==> src/rtl/mem_arb_pkg.sv <==
`default_nettype none
// ============================================================================
// Module      : mem_arb_pkg
// Description : Shared types and constants for the fetch/data memory arbiter.
// Revision    : 1.0 - initial release
// ============================================================================
package mem_arb_pkg;

    typedef enum logic [1:0] {
        IDLE   = 2'd0,
        GNT_IF = 2'd1,
        GNT_DM = 2'd2
    } arb_state_t;

    localparam logic [2:0] WIDTH_WORD   = 3'b010;
    localparam int         STARVE_CNT_W = 4;

endpackage : mem_arb_pkg
`default_nettype wire

==> src/rtl/mem_port_arbiter.sv <==
`default_nettype none
// ============================================================================
// Module      : mem_port_arbiter
// Description : Registered data-priority arbiter sharing one memory bus between
//               the fetch and data ports, with fetch starvation guard and flush.
// Revision    : 1.0 - initial release
// ============================================================================
module mem_port_arbiter #(
    parameter int STARVE_LIMIT = 4
) (
    input  logic        clk_i,
    input  logic        reset_i,

    input  logic        if_req_i,
    input  logic [31:0] if_addr_i,
    input  logic        flush_if_i,
    output logic [31:0] if_rdata_o,
    output logic        if_ready_o,

    input  logic        dm_req_i,
    input  logic        dm_we_i,
    input  logic [31:0] dm_addr_i,
    input  logic [31:0] dm_wdata_i,
    input  logic [2:0]  dm_width_i,
    output logic [31:0] dm_rdata_o,
    output logic        dm_ready_o,

    output logic        bus_req_o,
    output logic        bus_we_o,
    output logic [31:0] bus_addr_o,
    output logic [31:0] bus_wdata_o,
    output logic [2:0]  bus_width_o,
    input  logic        bus_ack_i,
    input  logic [31:0] bus_rdata_i
);

    import mem_arb_pkg::*;

    localparam logic [STARVE_CNT_W-1:0] c_starve_limit = STARVE_CNT_W'(STARVE_LIMIT);

    arb_state_t              r_state;
    arb_state_t              w_state_nxt;
    logic                    r_drop;
    logic [STARVE_CNT_W-1:0] r_starve_cnt;

    logic w_if_elig;
    logic w_dm_elig;
    logic w_starved;
    logic w_grant_if;
    logic w_grant_dm;
    logic w_if_done;
    logic w_if_deliver;
    logic w_dm_done;

    // State register
    always_ff @(posedge clk_i or negedge reset_i) begin
        if (!reset_i) begin
            r_state <= IDLE;
        end else begin
            r_state <= w_state_nxt;
        end
    end

    // Next-state logic
    always_comb begin
        w_state_nxt = r_state;
        case (r_state)
            IDLE: begin
                if (w_grant_if) begin
                    w_state_nxt = GNT_IF;
                end else if (w_grant_dm) begin
                    w_state_nxt = GNT_DM;
                end
            end
            GNT_IF, GNT_DM: begin
                if (bus_ack_i) begin
                    w_state_nxt = IDLE;
                end
            end
            default: w_state_nxt = IDLE;
        endcase
    end

    // Grant and completion decode; a port is masked during its own ready cycle
    always_comb begin
        w_if_elig    = if_req_i && !if_ready_o && !flush_if_i;
        w_dm_elig    = dm_req_i && !dm_ready_o;
        w_starved    = (r_starve_cnt == c_starve_limit);
        w_grant_if   = (r_state == IDLE) && w_if_elig && (!w_dm_elig || w_starved);
        w_grant_dm   = (r_state == IDLE) && w_dm_elig && !w_grant_if;
        w_if_done    = (r_state == GNT_IF) && bus_ack_i;
        w_if_deliver = w_if_done && !r_drop && !flush_if_i;
        w_dm_done    = (r_state == GNT_DM) && bus_ack_i;
    end

    // Bus attribute registers and response registers
    always_ff @(posedge clk_i or negedge reset_i) begin
        if (!reset_i) begin
            bus_req_o   <= 1'b0;
            bus_we_o    <= 1'b0;
            bus_addr_o  <= 32'd0;
            bus_wdata_o <= 32'd0;
            bus_width_o <= 3'd0;
            if_rdata_o  <= 32'd0;
            if_ready_o  <= 1'b0;
            dm_rdata_o  <= 32'd0;
            dm_ready_o  <= 1'b0;
        end else begin
            if_ready_o <= w_if_deliver;
            dm_ready_o <= w_dm_done;

            if (w_grant_if) begin
                bus_req_o   <= 1'b1;
                bus_we_o    <= 1'b0;
                bus_addr_o  <= if_addr_i;
                bus_wdata_o <= 32'd0;
                bus_width_o <= WIDTH_WORD;
            end else if (w_grant_dm) begin
                bus_req_o   <= 1'b1;
                bus_we_o    <= dm_we_i;
                bus_addr_o  <= dm_addr_i;
                bus_wdata_o <= dm_wdata_i;
                bus_width_o <= dm_width_i;
            end else if (w_if_done || w_dm_done) begin
                bus_req_o   <= 1'b0;
            end

            if (w_if_deliver) begin
                if_rdata_o <= bus_rdata_i;
            end
            if (w_dm_done) begin
                dm_rdata_o <= bus_rdata_i;
            end
        end
    end

    // Flush bookkeeping: a cancelled fetch still owns the bus until its ack
    always_ff @(posedge clk_i or negedge reset_i) begin
        if (!reset_i) begin
            r_drop <= 1'b0;
        end else if (w_if_done) begin
            r_drop <= 1'b0;
        end else if ((r_state == GNT_IF) && flush_if_i) begin
            r_drop <= 1'b1;
        end
    end

    always_ff @(posedge clk_i or negedge reset_i) begin
        if (!reset_i) begin
            r_starve_cnt <= '0;
        end else if (w_grant_if || ((w_grant_dm) && !if_req_i)) begin
            r_starve_cnt <= '0;
        end else if (w_grant_dm && (r_starve_cnt != c_starve_limit)) begin
            r_starve_cnt <= r_starve_cnt + STARVE_CNT_W'(1);
        end
    end

endmodule : mem_port_arbiter
`default_nettype wire

==> config.mk <==
export PLATFORM = asap7
export DESIGN_NAME = mem_port_arbiter
export DESIGN_NICKNAME = d
export VERILOG_FILES = /design/src/rtl/mem_arb_pkg.sv /design/src/rtl/mem_port_arbiter.sv
export SDC_FILE = /design/constraint.sdc
export NUM_CORES = 1
export LEC_CHECK = 0
export ABC_CLOCK_PERIOD_IN_PS = 230
export BUFFER_PORTS_ARGS = -buffer_cell BUFx2_ASAP7_75t_R
export CORE_MARGIN = 1.2
export CORE_UTILIZATION = 50
export CORNER = BC
export CTS_CLUSTER_SIZE = 24
export DETAILED_ROUTE_END_ITERATION = 10
export PLACE_DENSITY_LB_ADDON = 0.05
export SLEW_MARGIN = 20
export SYNTH_ARGS = -nofsm -noshare
export SYNTH_HDL_FRONTEND = slang
export SYNTH_SLANG_ARGS = --single-unit
==> constraint.sdc <==
# times in ps, capacitances in fF
create_clock -name clk_i -period 230 [get_ports clk_i]
set_input_delay 46 -clock clk_i [delete_from_list [all_inputs] [get_ports clk_i]]
set_output_delay 46 -clock clk_i [all_outputs]
set_load 1 [all_outputs]
==> qor.yml, run 1 <==
die_h_um: 15.6
cts_tree: "done"
final_area_sq_um: 130
clk_pin_slew_worst_paths_ps: 12
grt_pass1_wl_um: 3670
vias_per_cell: 6.31
outcome: "completed"
grt_pass1_vias: 7339
cts_max_level: 4
area_delta_synth_final_pct: 49.0
reg2reg_from: "r_state[1]"
dieArea_sq_um: 244
hp-class: "in -> async"
wl_per_cell_um: 1.95
initial_utilization_pct: 51.3
layout-drive-gt1-share_pct: 47.8
grtUsageTotal_pct: 11.6
worstReg2RegEnd: "bus_addr_o[11]"
critPathLaunchType: "flip-flop"
critPathCapture: "bus_addr_o[11]"
path_cells: "NAND2x1 > OR4x1 > NAND2x2 > OA222x2 > BUFx2"
setup_tns_ps: 0
cp.depth: 5
crit_fanout: 35
setup_violations: 0
fin_worst_skew_ps: 3.12
antenna_left: 0
grt-ovfl-total: 0
ys_warn_count: 1
dp_hpwl_um: 1700
fp.dieW_um: 15.6
cap_violations: 0
post-place-cells: 1049
clkSinkCount: 142
core-area_sq_um: 171
route.detailed.drc: 0
num_antenna_cells: 0
startpoint: "r_state[1]"
post-route-period-util_pct: 91.0
crit_type: "reg -> reg"
slew_headroom_pct: 64.9
crit_family: "simple AND/OR/NAND/NOR gates"
worst_pin_slew_ps: 112
syn_avg_cell_area_sq_um: 0.158
seq_area_frac_synth_pct: 61.5
reg2reg_depth: 5
power-per-cell-area_nw_per_um2: 35700
cts_hold_buf: 97
final_max_slew_viol_count: 0
final_common_cell: "BUFx2"
row_count: 48
final_cells: 1208
placed_area_sq_um: 116
insertion_delay_ps: 60
cts_setup_buffers: 0
r2r_slack_ps: 21
arrival_ps: 255
drtIter0Drc: 199
max_stage_delay_ps: 53
ys_ff_latch: 142
clock_path_buffers: 2
hold_violations: 0
clock.fmax_mhz: 4780
synthCells: 555
netlist_area_sq_um: 87.5
rsz0062_at_grt: "no"
cts_inserted_buffers: 17
cp_slowest_cell: "DFFASRHQNx1"
root_buffer: "BUFx4"
worst-endpoint-required_ps: 276
grt_max_degree: 41
final_cell_mix: "400 x BUFx2, 145 x INVx1, 142 x DFFASRHQNx1, 142 x TIEHIx1, 65 x AO21x1"
cts_resized: 0
critPathCaptureType: "flip-flop"
io_pins: 273
synth_cell_types: 28
vdd_drop_max_v: 0.00958
fin_crit_ps: 209
p_leak_uw: 0.0594
critical_path_buf_inv_count: 1
io_buffers: 272
vias: 7627
dr.pass1.iters: 3
place_congestion: 0.591
p_total_uw: 4660
num-nets-final: 1238
drt_wl_total_um: 2350
[logic make-up after synthesis]
group | count (synthesis) | share of synthesized area, %
xor+xnor | 1 | 0.183
buf+inv | 181 | 10.2
flops | 142 | 61.5
compound gates | 146 | 19.4
other cells | 1 | 0.0500
simple gates | 84 | 8.63
[state kept, by name (all words and copies together) (netlist names), 2 cells and up]
signal	cells
bus_addr_o	32
bus_wdata_o	32
bus_width_o	3
dm_rdata_o	32
if_rdata_o	32
r_starve_cnt	4
r_state	2
[report_power, final]
group	leakage (uW)	internal (uW)	switching, uW	total (uW)
combinational	0.0384	1080	905	1980
clock	0.00476	568	371	939
sequential	0.0163	1540	194	1730
total	0.0594	3190	1470	4660
[stage by stage]
stage          worst slack (ps)  hold WS [ps]  util [%]
2_1_floorplan              51.0          29.1         -
5_1_grt                    15.4         0.229      76.4
3_3_place_gp               27.4          40.8      67.9
4_1_cts                    29.2         0.150      75.1
6_report                   20.8          1.06      76.4
3_5_place_dp               25.5          41.0      67.9
[area by class of cell]
type                    count  area (sq um)
tie cells                 142          6.21
flip-flops and latches    142          53.8
fillers                   830          40.3
repair buffers            418          31.2
inverters                 148          6.52
multi-input cells         231          24.7
clock buffers              23          4.55
well taps                  96          2.80
clock inverters             8         0.627
[worst min-delay path by stage]
stage,slack (ps),from,endpoint
floorplan,29,reset_i,bus_addr_o[0]
global placement,41,r_drop,r_drop
detailed placement,41,r_drop,r_drop
CTS,0.2,dm_addr_i[5],bus_addr_o[5]
global route,0.2,dm_addr_i[16],bus_addr_o[16]
finish,1,reset_i,bus_addr_o[9]
[per-layer routing]
metal  share of wire, %  GRT usage [%]  vias to the layer above  wire length (um)
M1                    -              -                     2779                 -
M2                   31           23.5                     3984               722
M3                   49           23.6                      688              1150
M4                   13           4.99                      176               316
M5                  7.1           4.91                        0               168
M6                    0              0                        0                 0
M7                    0              0                        -                 0
[cells in the mapped netlist]
cell type / instances / area share [%]
AND2x2: 35 / 3.5
AND3x1: 3 / 0.30
AND4x1: 3 / 0.35
AO21x1: 65 / 6.5
AO21x2: 1 / 0.12
AO32x1: 35 / 4.7
AOI21x1: 2 / 0.27
AOI22x1: 1 / 0.17
BUFx2: 30 / 2.5
BUFx3: 3 / 0.30
DFFASRHQNx1: 142 / 61
INVx1: 145 / 7.2
INVx2: 3 / 0.20
NAND2x1: 1 / 0.10
NAND2x2: 1 / 0.17
NOR2x1: 33 / 3.3
OA211x2: 2 / 0.27
OA21x2: 4 / 0.47
OA222x2: 32 / 6.4
OA22x2: 1 / 0.17
OAI21x1: 3 / 0.40
OR2x2: 1 / 0.10
OR3x1: 1 / 0.10
OR3x2: 1 / 0.12
OR4x1: 4 / 0.47
OR5x1: 1 / 0.13
TIEHIx1: 1 / 0.050
XNOR2x2: 1 / 0.18
(Power assumes the default switching activity.)
==> run 2, diff against run 1 <==
- CORE_MARGIN: 1.2 -> unset
==> run 2 against run 1 <==
- worst setup slack worse by 13 ps
- sequential power about the same
- critical path depth unchanged
- wire length down 4.1%
- critical endpoint is now bus_addr_o[27]
==> qor.yml, run 2 (synthesis results as in run 1) <==
m2_usage_pct: 23.6  # was 23.5%
clock_path_buffers: 2  # unchanged
grtUsageTotal_pct: 11.4  # was 11.6%
slew_headroom_pct: 67.7  # was 64.9%
hold_start: "dm_addr_i[12]"
row_count: 48  # unchanged
dr.pass1.iters: 4  # was 3
busiest_layer: "M2"  # was M3
m4_usage_pct: 4.59  # was 4.99%
power-per-cell-area_nw_per_um2: 35600  # was 35700 nW/um^2
worst-endpoint-required_ps: 275  # was 276 ps
hold_violations: 0  # unchanged
place_congestion: 0.589  # was 0.591
vdd_drop_max_v: 0.00984  # was 0.00958 V
final_max_slew_viol_count: 0  # unchanged
setup_tns_ps: 0  # unchanged
grt-ovfl-total: 0  # unchanged
clock.fmax_mhz: 4500  # was 4780 MHz
root_buffer: "BUFx4"  # unchanged
arrival_ps: 268  # was 255 ps
route.detailed.drc: 0  # unchanged
fin_crit_ps: 222  # was 209 ps
grt_max_degree: 44  # was 41
fin_worst_skew_ps: 3.46  # was 3.12 ps
grt_pass1_wl_um: 3400  # was 3670 um
initial_utilization_pct: 51.3  # unchanged
num-nets-final: 1227  # was 1238
clk_pin_slew_worst_paths_ps: 11  # was 12 ps
crit_type: "reg -> reg"  # unchanged
setup_violations: 0  # unchanged
dp_hpwl_um: 1630  # was 1700 um
antenna_left: 0  # unchanged
grt_pass1_vias: 7159  # was 7339
critPathLaunchType: "flip-flop"  # unchanged
fillers: 826  # was 830
fp.dieW_um: 15.2  # was 15.6 um
core-area_sq_um: 171  # unchanged
clkSinkCount: 142  # unchanged
gr-usage-m3_pct: 22.7  # was 23.6%
cts_tree: "done"  # unchanged
cts_inserted_buffers: 17  # unchanged
num_antenna_cells: 0  # unchanged
die_h_um: 15.2  # was 15.6 um
cts_max_level: 4  # unchanged
r2r_slack_ps: 8  # was 21 ps
insertion_delay_ps: 60  # about the same
rsz0062_at_grt: "no"  # unchanged
reg2reg_depth: 5  # unchanged
io_pins: 273  # unchanged
io_buffers: 272  # unchanged
layout-drive-gt1-share_pct: 47.4  # was 47.8%
worstReg2RegEnd: "bus_addr_o[27]"  # was bus_addr_o[11]
final_common_cell: "BUFx2"  # unchanged
dieArea_sq_um: 232  # was 244 sq um
hold_path_end: "bus_addr_o[12]"
critPathCaptureType: "flip-flop"  # unchanged
p_leak_uw: 0.0578  # was 0.0594 uW
hp-class: "in -> reg"  # was in -> async
area_delta_synth_final_pct: 47.5  # was 49.0%
drt_wl_total_um: 2260  # was 2350 um
cap_violations: 0  # unchanged
drtIter0Drc: 184  # was 199
wl_per_cell_um: 1.88  # was 1.95 um
min_path_cells: 2
outcome: "completed"  # unchanged
cts_resized: 0  # unchanged
crit_fanout: 35  # unchanged
hold_ws_ps: 2.55  # was 1.06 ps
vias: 7541  # was 7627
vias_per_cell: 6.29  # was 6.31
final_cell_mix: "395 x BUFx2, 145 x INVx1, 142 x DFFASRHQNx1, 142 x TIEHIx1, 65 x AO21x1"  # was 400 x BUFx2, 145 x INVx1, 142 x DFFASRHQNx1, 142 x TIEHIx1, 65 x AO21x1
post-route-period-util_pct: 96.7  # was 91.0%
reg2reg_from: "r_state[0]"  # was r_state[1]
worst_pin_slew_ps: 103  # was 112 ps
-- run 2: cell types whose count changed in the layout (fill, tap and decap cells not counted), sizes merged --
cell and change:
BUF -11, INV +1
-- run 2: timing repair --
item,4_1_cts,5_1_grt
setup buffers,0,0
hold buffers,90,31
setup endpoints to repair,0,0
endpoints found under the hold margin,135,26
-- run 2: area by class of cell --
| cell class | instances | area (sq um) | share of cell area [%] |
|---|---|---|---|
| clock buffer | 23 | 4.17 | 3.23 |
| tap | 96 | 2.80 | 2.17 |
| sequential | 142 | 53.8 | 41.7 |
| multi-input combinational | 231 | 24.7 | 19.1 |
| tie | 142 | 6.21 | 4.81 |
| timing repair buffer | 407 | 30.1 | 23.3 |
| inverter | 148 | 6.52 | 5.05 |
| clock inverter | 9 | 0.714 | 0.553 |
-- run 2: where the power goes --
group	internal, uW	total (uW)	switching (uW)
Combinational	1080	1970	896
Sequential	1540	1740	199
Clock	514	883	369
-- run 2: metrics by stage --
stage                     util (%)  std cells  instance area (sq um)  total power, uW  worst slack, ps
after CTS                     74.3       1167                    127             4570             27.3
after global routing          75.6       1198                    129             4740             5.48
after floorplan                  -        696                   93.7             2980             51.0
after detailed placement      67.6       1045                    115             3660             27.1
after global placement        67.6       1045                    115             3620             31.7
final                         75.6       1198                    129             4600             7.59
-- run 2: worst max-delay path by stage --
stage,start,endpoint,slack (ps),depth (start not counted)
2_1_floorplan,r_state[0],bus_addr_o[24],51,5
3_3_place_gp,if_req_i,bus_addr_o[9],32,5
3_5_place_dp,if_req_i,r_starve_cnt[2],27,6
4_1_cts,r_state[0],r_starve_cnt[2],27,5
5_1_grt,r_state[0],bus_addr_o[27],5,5
6_report,r_state[0],bus_addr_o[27],8,5
-- run 2: worst max-delay path, stage by stage (launching register included) --
cell and delay (ps):
DFFASRHQNx1 57, NAND2x1 13, OR4x1 35, NAND2x2 45
OA222x2 33, BUFx2 13
-- run 2: metal layers --
layer	vias to the layer above	wire length [um]	share of wire, %
M7	-	0	0
M6	0	0	0
M5	0	146	6.5
M4	170	287	13
M3	623	1130	50
M2	3990	695	31
M1	2758	-	-
